### src/rtl/x_in_to_single_out_if.sv
// Handshake bundle for the parallel-to-serial collector: parallel word and
// start request in, serial bit stream with valid/ready and frame markers out.
interface x_in_to_single_out_if #(
   parameter int unsigned NUM_INS = 8
);
   logic [NUM_INS-1:0] in;
   logic               start;
   logic               out_ready;
   logic               out;
   logic               out_valid;
   logic               out_first;
   logic               out_last;
   logic               busy;

   // master: the agent supplying words and consuming the serial stream
   modport master (
      output in, start, out_ready,
      input  out, out_valid, out_first, out_last, busy
   );

   // slave: the collector itself
   modport slave (
      input  in, start, out_ready,
      output out, out_valid, out_first, out_last, busy
   );
endinterface

### src/rtl/x_in_to_single_out.sv
// Parallel-to-serial collector: snapshots an NUM_INS-bit word on start and
// streams it LSB first, one bit per accepted beat, with first/last markers.
module x_in_to_single_out #(
   parameter int unsigned NUM_INS = 8
) (
   input logic                 clk,
   input logic                 rst,
   x_in_to_single_out_if.slave bus
);

   localparam int unsigned    CW   = (NUM_INS > 1) ? $clog2(NUM_INS) : 1;
   localparam logic [CW-1:0]  LAST = CW'(NUM_INS - 1);

   typedef enum logic {IDLE, SHIFT} state_t;

   state_t             state, state_n;
   logic [CW-1:0]      cnt, cnt_n;
   logic [NUM_INS-1:0] snap, snap_n;

   logic out_q, out_n;
   logic valid_q, valid_n;
   logic first_q, first_n;
   logic last_q, last_n;
   logic accept;
   logic bit_n;

   assign accept = valid_q & bus.out_ready;

   always_ff @(posedge clk or negedge rst) begin
      if (!rst) begin
         state   <= IDLE;
         cnt     <= '0;
         snap    <= '0;
         out_q   <= 1'b0;
         valid_q <= 1'b0;
         first_q <= 1'b0;
         last_q  <= 1'b0;
      end else begin
         state   <= state_n;
         cnt     <= cnt_n;
         snap    <= snap_n;
         out_q   <= out_n;
         valid_q <= valid_n;
         first_q <= first_n;
         last_q  <= last_n;
      end
   end

   always_comb begin
      state_n = state;
      cnt_n   = cnt;
      snap_n  = snap;

      unique case (state)
         IDLE: begin
            if (bus.start) begin
               snap_n  = bus.in;
               cnt_n   = '0;
               state_n = SHIFT;
            end
         end
         SHIFT: begin
            if (accept) begin
               if (cnt == LAST) begin
                  cnt_n = '0;
                  // start is honoured only on the accepted last beat (back-to-back)
                  if (bus.start) begin
                     snap_n = bus.in;
                  end else begin
                     state_n = IDLE;
                  end
               end else begin
                  cnt_n = cnt + CW'(1);
               end
            end
         end
         default: state_n = IDLE;
      endcase
   end

   // Outputs are registered from the next-state values, so a stalled beat
   // recomputes identical values and holds without a separate enable.
   always_comb begin
      bit_n = 1'b0;
      for (int unsigned i = 0; i < NUM_INS; i++) begin
         if (cnt_n == CW'(i)) begin
            bit_n = snap_n[i];
         end
      end
      valid_n = (state_n == SHIFT);
      out_n   = valid_n & bit_n;
      first_n = valid_n & (cnt_n == '0);
      last_n  = valid_n & (cnt_n == LAST);
   end

   assign bus.out       = out_q;
   assign bus.out_valid = valid_q;
   assign bus.out_first = first_q;
   assign bus.out_last  = last_q;
   assign bus.busy      = valid_q;

endmodule

### src/flat_wrapper.sv
// flat-port wrapper written by rule: the top's interface ports become plain ports
module x_in_to_single_out_flat 
#(
   parameter int unsigned NUM_INS = 8
)
  (clk, rst, bus_in, bus_start, bus_out_ready, bus_out, bus_out_valid, bus_out_first, bus_out_last, bus_busy);
  x_in_to_single_out_if #(.NUM_INS(NUM_INS)) bus_i ();
  input logic clk;
  input logic rst;
  input wire logic [$bits(bus_i.in)-1:0] bus_in;
  input wire logic [$bits(bus_i.start)-1:0] bus_start;
  input wire logic [$bits(bus_i.out_ready)-1:0] bus_out_ready;
  output wire logic [$bits(bus_i.out)-1:0] bus_out;
  output wire logic [$bits(bus_i.out_valid)-1:0] bus_out_valid;
  output wire logic [$bits(bus_i.out_first)-1:0] bus_out_first;
  output wire logic [$bits(bus_i.out_last)-1:0] bus_out_last;
  output wire logic [$bits(bus_i.busy)-1:0] bus_busy;
  assign bus_i.in = bus_in;
  assign bus_i.start = bus_start;
  assign bus_i.out_ready = bus_out_ready;
  assign bus_out = bus_i.out;
  assign bus_out_valid = bus_i.out_valid;
  assign bus_out_first = bus_i.out_first;
  assign bus_out_last = bus_i.out_last;
  assign bus_busy = bus_i.busy;
  x_in_to_single_out #(.NUM_INS(NUM_INS)) u_core (.clk(clk), .rst(rst), .bus(bus_i));
endmodule
### config.mk
export PLATFORM = ihp-sg13g2
export DESIGN_NAME = x_in_to_single_out_flat
export DESIGN_NICKNAME = d
export VERILOG_FILES = /design/src/rtl/x_in_to_single_out_if.sv /design/src/rtl/x_in_to_single_out.sv /design/src/flat_wrapper.sv
export SDC_FILE = /design/constraint.sdc
export NUM_CORES = 1
export LEC_CHECK = 0
export ABC_AREA = 1
export BUFFER_PORTS_ARGS = -buffer_cell sg13g2_buf_2
export CORE_AREA = 25 25 88 91
export DETAILED_ROUTE_END_ITERATION = 10
export DIE_AREA = 0 0 113 116
export SLEW_MARGIN = 20
export SYNTH_ARGS = -nofsm -noshare
export SYNTH_HDL_FRONTEND = slang
export SYNTH_SLANG_ARGS = --single-unit
export TNS_END_PERCENT = 50
### constraint.sdc
create_clock -name clk -period 2.8 [get_ports clk]
set_clock_uncertainty 0.05 [all_clocks]
set_input_delay 0.56 -clock clk [delete_from_list [all_inputs] [get_ports clk]]
set_output_delay 0.56 -clock clk [all_outputs]
set_load 0.01 [all_outputs]
Word level (Yosys, flattened, before mapping)

Index checks and enable logic that the tools add are counted.

Mux-type cells: 20
Equal/unequal tests: 8
Reductions and logical operators: 1
Add/subtract/negate cells: 1
Bitwise operators: 5

Operators by type and width:

| kind                | number |
|---|---|
| $mux 8              | 3 |
| $pmux 8 s2          | 1 |
| $eq 3x3->1 const B  | 5 |
| $mux 1              | 11 |
| $mux 3              | 3 |
| $eq 3x2->1 const B  | 2 |
| $pmux 3 s2          | 1 |
| $and 1x1->1         | 4 |
| $add 3x1->3 const B | 1 |
| $eq 3x1->1 const B  | 1 |
| $logic_not 3->1     | 1 |
| $pmux 1 s2          | 1 |
| $not 1->1           | 1 |

Output and inout port bits: 5
Bits in registers: 15
Input bits: 12

Logic depth before layout (Yosys ltp)

Gate-level depths: netlist (run 1).

Depth after elaboration: 14
Mapped depth: 13

Worst setup path before layout (run 1)

No wires, ideal clock.

Path type: input port to flip-flop
Start point: input bus_out_ready
End point: register u_core.out_q (netlist: u_core.bus.out)
Data arrival time: 1.343 ns
Buffers on the path: 1
Cell stages on the path: 11
Setup slack: 1.290 ns
Path through: nand2_2 nor2b_2 nand3_1 nand2_2 nand2_2 buf_4 o21ai_1 nor2b_1 nor2_1 nand2_1 nor2b_1

Cells in the longest elaborated chain, start to end: 13

Ends and longest elaborated chain:

| item                   | RTL line                 | text |
|---|---|---|
| start: declaration     | flat_wrapper.sv:12       | `input wire logic [$bits(bus_i.out_ready)-1:0] bus_out_ready;` |
| $and 1x1->1 (*)        | x_in_to_single_out.sv:27 | `assign accept = valid_q & bus.out_ready;` |
| $mux 3                 | x_in_to_single_out.sv:63 | `if (accept) begin` |
| $pmux 3 s2             | x_in_to_single_out.sv:54 | `unique case (state)` |
| $logic_not 3->1        | x_in_to_single_out.sv:86 | `if (cnt_n == CW'(i)) begin` |
| $mux 1 (8 in series)   | x_in_to_single_out.sv:86 |  |
| $and 1x1->1 (*)        | x_in_to_single_out.sv:91 | `out_n = valid_n & bit_n;` |
| net u_core.out_n       | x_in_to_single_out.sv:20 | `logic out_q, out_n;` |
| end signal: assignment | x_in_to_single_out.sv:42 | `out_q <= out_n;` |
| end: declaration       | x_in_to_single_out.sv:20 |  |

Mark *: on every way through the listed nets, which the timed path passes. The rest lies on a longest branch.

Worst setup path in the final report (run 1)

Same ends and word-level chain as after synthesis.

==> results.md, run 1 <==
* Pwr/cell area at approximately 500 mW/mm^2
* Drt drc at 0
* Slew headroom at between 90% and 100%
* Psw at 0.2055 mW
* ANT nets after route at 0
* Avg Inst Size Synth at about 15 sq um
* Yosys top cell by area: dfrbpq_1
* Part of the Yosys area used for sequential elements at a little over half
* CP most frequent cell: nand2_2
* Routed WL per cell at between 20 and 25 um
* Final worst slack at roughly 1200 ps
* FF-to-FF End: u_core.bus.out$_DFF_PN0_
* Number of top-level pins at 17
* DRT Pass-1 Iters at 4
* Skew-Pair Late Insertion Delay at ~180 ps
* Min-delay src: u_core.snap[5]$_DFF_PN0_
* Top post-synthesis cells by area: dfrbpq_1, inv_1, nand2_1
* Hold buffer count at CTS at 0
* Fillers at ~280
* Yosys warns at 1
* Worst r2r path cells at 12
* CTS buffer count at 5
* CP peak stage delay at 140 ps
* R2R setup slack at about 1400 ps
* Min-Delay Endpoint: u_core.snap[5]$_DFF_PN0_
* Cells after synthesis at 94
* Vias in the first global route at 655
* Rows at 17
* Worst vdd rail ir drop at 1.604 mV
* Worst-path clk slew at ~50 ps
* Post CTS Setup Buffer Count at 0
* Unique masters post-synth at 18
* RSZ-0062 raised after global routing: false
* Syn Std Cell Area at roughly 0.0014 sq mm
* Switching share of power at between 20% and 30%
* Post-synth net total at 106
* Slowest cell on crit path: nand3_1
* Vias/cell at 5.353
* Ant diodes at 0
* Total Neg Setup Slack at 0 ps
* I/O Buffers at 16
* Startpoint type of the worst setup path: input pin
* Slew Limit Fails at 0
* Final wirelength at ~2400 um
* Crit path capture type: flip-flop
* Sequential share of power at around 57%
* Max-fanout violation count at 0
* Critical Path AT at 1610 ps
* Deepest clock path buffer count at 2
* Fin crit period at 1601 ps
* Synthesized flop and latch total at 15
* Clk sinks at 15
* Int Pwr at approximately 0.58 mW
* Total global routing overflow at 0
* Share of layout cells above drive strength 1 at between 20 and 25%
* Hold Fails Final Rpt at 0
* Reg2Reg Launch Point: u_core.state$_DFF_PN0_
* DR iter-0 viols at 44
* Crit-path cells: buf_2 -> nand2_2 -> nor2b_2 -> nand3_1 -> nand2_2 -> nand2_2 -> buf_1 -> o21ai_1 -> nor2b_1 -> nor2_1 -> nand2_1 -> nand2_1 -> nor2b_1
* Die area at approximately 0.013 sq mm
* H-tree depth at 2
* CP Data Required Time at between 2000 and 3000 ps
* Largest net degree at the start of global routing at 9
* Worst-margin pin slew at between 200 and 250 ps
* Comb pwr share at roughly 33%
* Fin nets at about 130
* WHS Path Cells at 2
* Critical path type: input pin to flip-flop
* Outcome: finished, final reports clean
* Initial antenna violation count at 0
* Critical Path Fanout Max at 8
* Fmax at 624.6 MHz
* Final setup viols at 0
* DIE WIDTH at ~110 um
* Via count at about 620
* GRT Util Overall at between 2 and 3%
* CTS tree: built
* Period utilization at between 50% and 60%
* Max Cap Viol at 0
* Clock power share at between 10% and 20%
* Core Box Area at 0.004010 sq mm
* Leak pwr at around 150 nW
* Root Driver: buf_2
* Die height at approximately 120 um
* First-pass GRT wire length at roughly 4000 um
* Initial Utilization at approximately a third
* GPL Wtd Cong at roughly 0.48
* Post-synth top area share at 53.22%
* CTS resizes at 0
* Min-Delay Path Class: flip-flop to flip-flop
* Area Growth Syn to Fin at 13.53%
* TAP cells at 0
* Hpwl dp at 1912 um
* Pre-CTS WS at between 1000 and 1500 ps
-- through the flow --
step / std cells / power [mW] / instance area [sq um] / hold WS (ps) / utilization, %
2_1_floorplan: 94 / 0.6376 / 1381 / 222.4 / -
3_3_place_gp: 110 / 0.7023 / 1517 / 252.7 / 37.83
3_5_place_dp: 110 / 0.7061 / 1517 / 248.9 / 37.83
4_1_cts: 116 / 0.7892 / 1568 / 264.1 / 39.10
5_1_grt: 116 / 0.8419 / 1568 / 282.6 / 39.10
6_report: 116 / 0.7820 / 1568 / 256.5 / 39.10
-- layout by cell type (no fill, tap or decap), drive strengths merged --
cell / count
a21oi: 1
a22oi: 1
and2: 5
buf: 24
dfrbpq: 15
inv: 17
nand2: 16
nand2b: 5
nand3: 7
nand3b: 2
nor2: 8
nor2b: 8
nor3: 3
o21ai: 4
-- power groups by stage --
stage / Clock, mW / Sequential, mW / Combinational (mW)
2_1_floorplan: 0 / 0.446 / 0.192
6_report: 0.0810 / 0.443 / 0.258
3_3_place_gp: 0 / 0.447 / 0.256
4_1_cts: 0.0845 / 0.443 / 0.261
5_1_grt: 0.0942 / 0.448 / 0.300
3_5_place_dp: 0 / 0.445 / 0.261
-- layer usage --
| metal | global-route usage, % | routed length [um] |
|---|---|---|
| Metal2 | 6.294 | 1208 |
| Metal3 | 5.263 | 1107 |
| Metal4 | 0 | 35 |
| Metal5 | 0 | 0 |
-- worst max-delay path, delay by kind of cell --
family                 cells  cell delay [ps]
and+or+nand+nor           10              710
buffers and inverters      2              200
AOI/OAI and AO/OA          1              140
-- cell usage after synthesis --
master    instances
nor2b_2           1
a21oi_1           1
nand3b_1          2
dfrbpq_1         15
nor2_1            8
nand3_1           7
and2_1            5
nand2b_1          5
buf_1             1
inv_1            16
a22oi_1           1
o21ai_1           4
nor2b_1           7
nand2_2           4
nor3_1            3
nand2_1          12
buf_4             1
buf_2             1
-- area by class of cell --
type	instances	area (sq um)	area share (%)
clock buffers	5	45.36	2.894
clock inverters	1	5.443	0.3472
inverters	16	87.09	5.556
multi-input cells	60	528.0	33.68
flip-flops and latches	15	734.8	46.88
repair buffers	19	166.9	10.65
-- logic make-up after synthesis --
| group | after synthesis | synth area share (%) |
|---|---|---|
| compound gates | 6 | 4.071 |
| flops | 15 | 53.22 |
| simple gates | 54 | 34.17 |
| buf+inv | 19 | 8.542 |
-- sequential cells by signal (all words and copies together) (netlist names) --
name	count
u_core.state	1
u_core.snap	8
u_core.bus.out	1
u_core.bus.out_first	1
u_core.bus.out_last	1
u_core.cnt	3
-- worst max path at each step --
stage                  start                       end  slack (ps)  depth (start not counted)
2_1_floorplan  bus_out_ready  u_core.bus.out$_DFF_PN0_        1290                         11
3_3_place_gp   bus_out_ready  u_core.bus.out$_DFF_PN0_        1060                         12
3_5_place_dp   bus_out_ready  u_core.bus.out$_DFF_PN0_        1020                         12
4_1_cts        bus_out_ready  u_core.bus.out$_DFF_PN0_        1200                         13
5_1_grt        bus_out_ready  u_core.bus.out$_DFF_PN0_        1080                         13
6_report       bus_out_ready  u_core.bus.out$_DFF_PN0_        1200                         13
No activity file was read; power rests on OpenSTA's default activity.
==> run 2: changes to the inputs <==
--- a/config.mk
+++ b/config.mk
@@ -5,7 +5,7 @@
 export SDC_FILE = /design/constraint.sdc
 export NUM_CORES = 1
 export LEC_CHECK = 0
-export ABC_AREA = 1
+export ABC_AREA = 0
 export BUFFER_PORTS_ARGS = -buffer_cell sg13g2_buf_2
 export CORE_AREA = 25 25 88 91
 export DETAILED_ROUTE_END_ITERATION = 10
==> constraint.sdc (replaced) <==
create_clock -name clk -period 1.6 [get_ports clk]
set_clock_uncertainty 0.05 [all_clocks]
set_input_delay 0.32 -clock clk [delete_from_list [all_inputs] [get_ports clk]]
set_output_delay 0.32 -clock clk [all_outputs]
set_load 0.01 [all_outputs]
==> run 2 against run 1 <==
Net effect: worst hold slack improved by 31 ps; setup slack got worse by 970 ps; die area did not move; non-clock buffer count up 2; via count decreased by 16%; register-to-register slack lost 1100 ps; routed wire length down 5.8%; count of clock-buffer cells in the layout is the same; largest power group unchanged; highest routed layer unchanged.
==> results.md, run 2 <==
* Max-fanout violation count at 0
* Root Driver: buf_2
* Worst vdd rail ir drop at 1.824 mV
* Critical Path AT at roughly 1400 ps
* Final wirelength at around 2200 um
* Post-synth top area share at about 56%
* Core Box Area at roughly 0.0040 sq mm
* Worst-margin pin slew at 251.5 ps
* Yosys top cell by area: dfrbpq_1
* Vias in the first global route at between 500 and 600
* Max FFs per register at 8
* Biggest regs: u_core.snap x8, u_core.cnt x3
* DRT Pass-1 Iters at 4
* CTS resizes at 0
* Largest Register: u_core.snap
* Final Instance Area at approximately 0.0015 sq mm
* CP most frequent cell: a221oi_1
* WHS Path Cells at 1
* Synthesized flop and latch total at 15
* Min-Delay Path Class: flip-flop to flip-flop
* DR iter-0 viols at 31
* Worst-path clk slew at about 50 ps
* Crit-path cells: nand4_1 -> a21oi_2 -> mux2_2 -> a221oi_1 -> a221oi_1
* Fin crit period at 1373 ps
* Avg Inst Size Synth at about 22 sq um
* Fillers at between 200 and 300
* Fin nets at 97
* Routed WL per cell at 26.36 um
* TAP cells at 0
* Total Neg Setup Slack at 0 ps
* Post-synth net total at around 70
* Pwr/cell area at approximately 800 mW/mm^2
* Top post-synthesis cells by area: dfrbpq_1, mux2_2, mux4_1
* GPL Wtd Cong at 0.4846
* Vias/cell at roughly 6.2
* Area Growth Syn to Fin at 15.33%
* Clk sinks at 15
* Skew-Pair Late Insertion Delay at between 150 and 200 ps
* Hold WS at 287.6 ps
* Initial antenna violation count at 0
* Rows at 17
* Fmax at between 700 and 800 MHz
* Crit path capture type: flip-flop
* Initial Utilization at 32.76%
* Slew headroom at 89.97%
* Unique masters post-synth at 19
* Leak pwr at approximately 160 nW
* RSZ-0062 raised after global routing: false
* Ys flop type: dfrbpq_1
* Metal4 WL at roughly 21 um
* Hold Fails Final Rpt at 0
* Part of the Yosys area used for sequential elements at around 56%
* Via count at 520
* Critical Path Fanout Max at 8
* Hpwl dp at 1777 um
* I/O Buffers at 16
* Most frequent cells in the layout: buf_2, dfrbpq_1, mux2_2
* Max Cap Viol at 0
* Die height at 116 um
* Placed instance area at between 0.001 and 0.0015 sq mm
* Hold buffer count at CTS at 0
* Yosys warns at 1
* Slowest cell on crit path: a21oi_2
* Commonest non-fill, non-tap cell in the layout: buf_2
* Share of layout cells above drive strength 1 at roughly 37%
* H-tree depth at 2
* ANT nets after route at 0
* Total global routing overflow at 0
* First-pass GRT wire length at roughly 3600 um
* Outcome: finished, final reports clean
* Period utilization at between 80% and 90%
* CP Data Required Time at 1600 ps
* Drt drc at 0
* Number of top-level pins at 17
* Critical path type: flip-flop to flip-flop
* Die area at 0.01311 sq mm
* Largest net degree at the start of global routing at 9
* GRT Util Overall at approximately 2.6%
* Syn Std Cell Area at ~0.0013 sq mm
* CTS tree: built
* Metal3 WL at 1025 um
* DIE WIDTH at 113 um
* Ant diodes at 0
* CP peak stage delay at between 200 and 300 ps
* Wl on Metal2 at 1167 um
* Core Util, Final at a little under two fifths
* Cells after synthesis at a little under 60
* Post CTS Setup Buffer Count at 0
* Slew Limit Fails at 0
* Most frequent cell after synthesis: dfrbpq_1
* Deepest clock path buffer count at 2
* Startpoint type of the worst setup path: flip-flop
* Final setup viols at 0
* CTS buffer count at 5
* Most frequent cells after synthesis: dfrbpq_1, mux2_2, a21oi_1, inv_1
* Worst r2r path cells at 5
[run 2: changes by cell type in the layout (fill, tap and decap cells not counted), sizes merged, moves of 7 or more]
cell and change:
nor2b -8, nand2 -13, inv -11, nand3 -7
nor2 -7, mux2 +9
[run 2: where the power goes]
part / total (mW) / internal, mW / switching [mW]
Combinational: 0.300 / 0.175 / 0.124
Clock: 0.141 / 0.0634 / 0.0773
Sequential: 0.771 / 0.720 / 0.0508
[run 2: critical path: cells and delay by family (launching register included)]
kind | cells | cell delay, ps
flops | 1 | 250
mux | 1 | 250
compound gates | 3 | 500
simple gates | 1 | 190
[run 2: logic make-up (layout without fill, tap and decap cells)]
kind of cell | Yosys count | after routing | share of synthesized area [%]
mux | 11 | 11 | 19.48
flops | 15 | 15 | 55.94
compound gates | 12 | 12 | 9.666
simple gates | 14 | 14 | 10.50
buf+inv | 7 | 32 | 4.420
[run 2: metal layers]
metal / part of all wire (%) / up-vias / global-route usage, %
Metal4: 0.95 / 0 / 0
Metal2: 53 / 233 / 5.837
Metal1: - / 281 / -
Metal3: 46 / 6 / 4.591
Metal5: 0 / - / 0
[run 2: metrics by stage]
step                std cells  setup slack (ps)  total power [mW]
global route               84             99.53             1.282
floorplan                  59             346.6            0.9901
finish                     84             226.7             1.211
CTS                        84             219.7             1.224
detailed placement         78             69.83             1.079
global placement           78             123.3             1.075
[run 2: final cells by class]
type	instances	area [sq um]	area share [%]
clock buffer	5	45.36	2.994
clock inverter	1	5.443	0.3593
inverter	5	27.22	1.796
multi-input combinational	37	520.7	34.37
sequential	15	734.8	48.50
timing repair buffer	21	181.4	11.98
[run 2: worst paths after layout]
| kind | start | to | slack (ps) |
|---|---|---|---|
| setup / recovery | u_core.cnt[1]$_DFF_PN0_ | u_core.bus.out$_DFF_PN0_ | 230 |
| hold / removal | u_core.snap[0]$_DFF_PN0_ | u_core.snap[0]$_DFF_PN0_ | 290 |
| setup reg to reg | u_core.cnt[1]$_DFF_PN0_ | u_core.bus.out$_DFF_PN0_ | 230 |
| hold reg to reg | u_core.snap[0]$_DFF_PN0_ | u_core.snap[0]$_DFF_PN0_ | 290 |
| max in group asynchronous | rst | u_core.state$_DFF_PN0_ | 870 |
| min in group asynchronous | rst | u_core.snap[7]$_DFF_PN0_ | 340 |
==> run 3: changes to the inputs <==
--- a/config.mk
+++ b/config.mk
@@ -10,6 +10,7 @@
 export CORE_AREA = 25 25 88 91
 export DETAILED_ROUTE_END_ITERATION = 10
 export DIE_AREA = 0 0 113 116
+export GPL_TIMING_DRIVEN = 0
 export SLEW_MARGIN = 20
 export SYNTH_ARGS = -nofsm -noshare
 export SYNTH_HDL_FRONTEND = slang
==> run 3 against run 2 <==
Net effect: clock power about the same; non-clock buffer count up 1; first-iteration DRC count up 110%; final area up 1.7%; routed wire length down 3.8%; core utilization up 0.63 points; global-route usage down 0.078 points; via count up 6.5%; total power up 0.10%; cell count up 1.2%; sequential power about the same; setup slack worse by 47 ps; largest cell class unchanged.
==> results.md, run 3 (synthesis results as in run 2) <==
* Outcome: finished, final reports clean
* Hold buffer count at CTS at 0
* GRT Util Overall at under 10%
* Core Box Area at around 0.0040 sq mm
* CP peak stage delay at about 260 ps
* I/O Buffers at 16
* Worst r2r path cells at 7
* Final setup viols at 0
* Crit path capture type: flip-flop
* Skew-Pair Late Insertion Delay at roughly 170 ps
* Number of top-level pins at 17
* Leak pwr at between 150 and 200 nW
* Via count at around 550
* First-pass GRT wire length at around 3500 um
* Critical Path Fanout Max at 8
* Deepest clock path buffer count at 2
* Crit-path cells: nand4_1 -> a21oi_2 -> buf_8 -> buf_2 -> mux4_1 -> a22oi_1 -> a221oi_1
* Biggest regs: u_core.snap x8, u_core.cnt x3
* Slowest cell on crit path: mux4_1
* Largest net degree at the start of global routing at 9
* Worst-margin pin slew at 217.3 ps
* Ant diodes at 0
* Die height at about 120 um
* Routed WL per cell at between 20 and 30 um
* Pre-CTS WS at -91.05 ps
* Final worst slack at 179.3 ps
* Critical Path AT at 1410 ps
* H-tree depth at 2
* Hpwl dp at approximately 1800 um
* FF-to-FF End: u_core.bus.out$_DFF_PN0_
* Pwr/cell area at just under 800 mW/mm^2
* Largest Register: u_core.snap
* RSZ-0062 raised after global routing: false
* Min-delay src: u_core.snap[4]$_DFF_PN0_
* Critical path type: flip-flop to flip-flop
* DR iter-0 viols at 66
* ANT nets after route at 0
* Hold WS at roughly 290 ps
* Die area at between 0.01 and 0.015 sq mm
* Slew Limit Fails at 0
* Period utilization at 88.79%
* Hold Fails Final Rpt at 0
* CTS tree: built
* R2R setup slack at about 180 ps
* Most frequent cells in the layout: buf_2, dfrbpq_1, mux2_2
* Min-Delay Endpoint: u_core.snap[4]$_DFF_PN0_
* Max-fanout violation count at 0
* CP Data Required Time at roughly 1600 ps
* Max Cap Viol at 0
* Slew headroom at around 90%
* Max FFs per register at 8
* Total Neg Setup Slack at 0 ps
* Initial Utilization at 32.76%
* Startpoint type of the worst setup path: flip-flop
* Total global routing overflow at 0
* Final wirelength at 2130 um
* Initial antenna violation count at 0
* Vias/cell at 6.518
* Reg2Reg Launch Point: u_core.cnt[0]$_DFF_PN0_
* Rows at 17
* Area Growth Syn to Fin at 17.27%
* TAP cells at 0
* Worst vdd rail ir drop at approximately 5 mV
* CTS buffer count at 5
* Vias in the first global route at between 500 and 600
* Fmax at about 700 MHz
* Root Driver: buf_2
* Worst-path clk slew at 50 ps
* Commonest non-fill, non-tap cell in the layout: buf_2
* Min-Delay Path Class: flip-flop to flip-flop
* Share of layout cells above drive strength 1 at between 30 and 40%
* Drt drc at 0
* Clk sinks at 15
* Fin crit period at approximately 1400 ps
* DRT Pass-1 Iters at 4
* DIE WIDTH at around 110 um
* GPL Wtd Cong at ~0.47
* WHS Path Cells at 1
* Fin nets at 98
run 3: layout make-up:
cell class                 count  area [sq um]
buffer                         2         30.84
clock buffer                   5         45.36
clock inverter                 1         5.443
fill                         256          2469
inverter                       5         27.22
multi-input combinational     37         520.7
sequential                    15         734.8
timing repair buffer          20         176.0
run 3: power breakdown:
| part | total, mW | switching (mW) | internal [mW] |
|---|---|---|---|
| combinational | 0.303 | 0.123 | 0.180 |
| clock | 0.139 | 0.0759 | 0.0635 |
| sequential | 0.770 | 0.0504 | 0.720 |
| total | 1.21 | 0.249 | 0.963 |
run 3: worst max-delay path by stage:
stage                       startpoint                       end  cells past startpoint
2_1_floorplan            bus_out_ready  u_core.bus.out$_DFF_PN0_                      6
3_3_place_gp             bus_out_ready  u_core.bus.out$_DFF_PN0_                      7
3_5_place_dp             bus_out_ready  u_core.bus.out$_DFF_PN0_                      8
4_1_cts        u_core.cnt[1]$_DFF_PN0_  u_core.bus.out$_DFF_PN0_                      7
5_1_grt        u_core.cnt[1]$_DFF_PN0_  u_core.bus.out$_DFF_PN0_                      7
6_report       u_core.cnt[0]$_DFF_PN0_  u_core.bus.out$_DFF_PN0_                      7
run 3: metal layers:
metal   track usage [%]  wire (um)  vias up  share of wire [%]
Metal5                0          0        -                  0
Metal3            4.451        972       16                 46
Metal2            5.661       1107      257                 52
Metal4                0         50        0                2.3
Metal1                -          -      281                  -
run 3: per-stage QoR:
step	util (%)	cell area (sq um)	power [mW]	cells
2_1_floorplan	-	1314	0.9901	59
3_3_place_gp	36.38	1459	1.072	75
3_5_place_dp	37.10	1488	1.084	79
4_1_cts	38.37	1539	1.220	85
5_1_grt	38.42	1540	1.279	85
6_report	38.42	1540	1.212	85
run 3: critical path, delay by kind of cell, from the launching register on:
family,cells,cell delay [ps]
muxes,1,260
buffers and inverters,2,240
AOI/OAI and AO/OA,3,300
DFF,1,250
and+or+nand+nor,1,170
run 3: what timing repair did:
action / in CTS / in global routing
resized for setup: 0 / 1
setup buffers: 0 / 0
endpoints found under the setup margin: 0 / 1
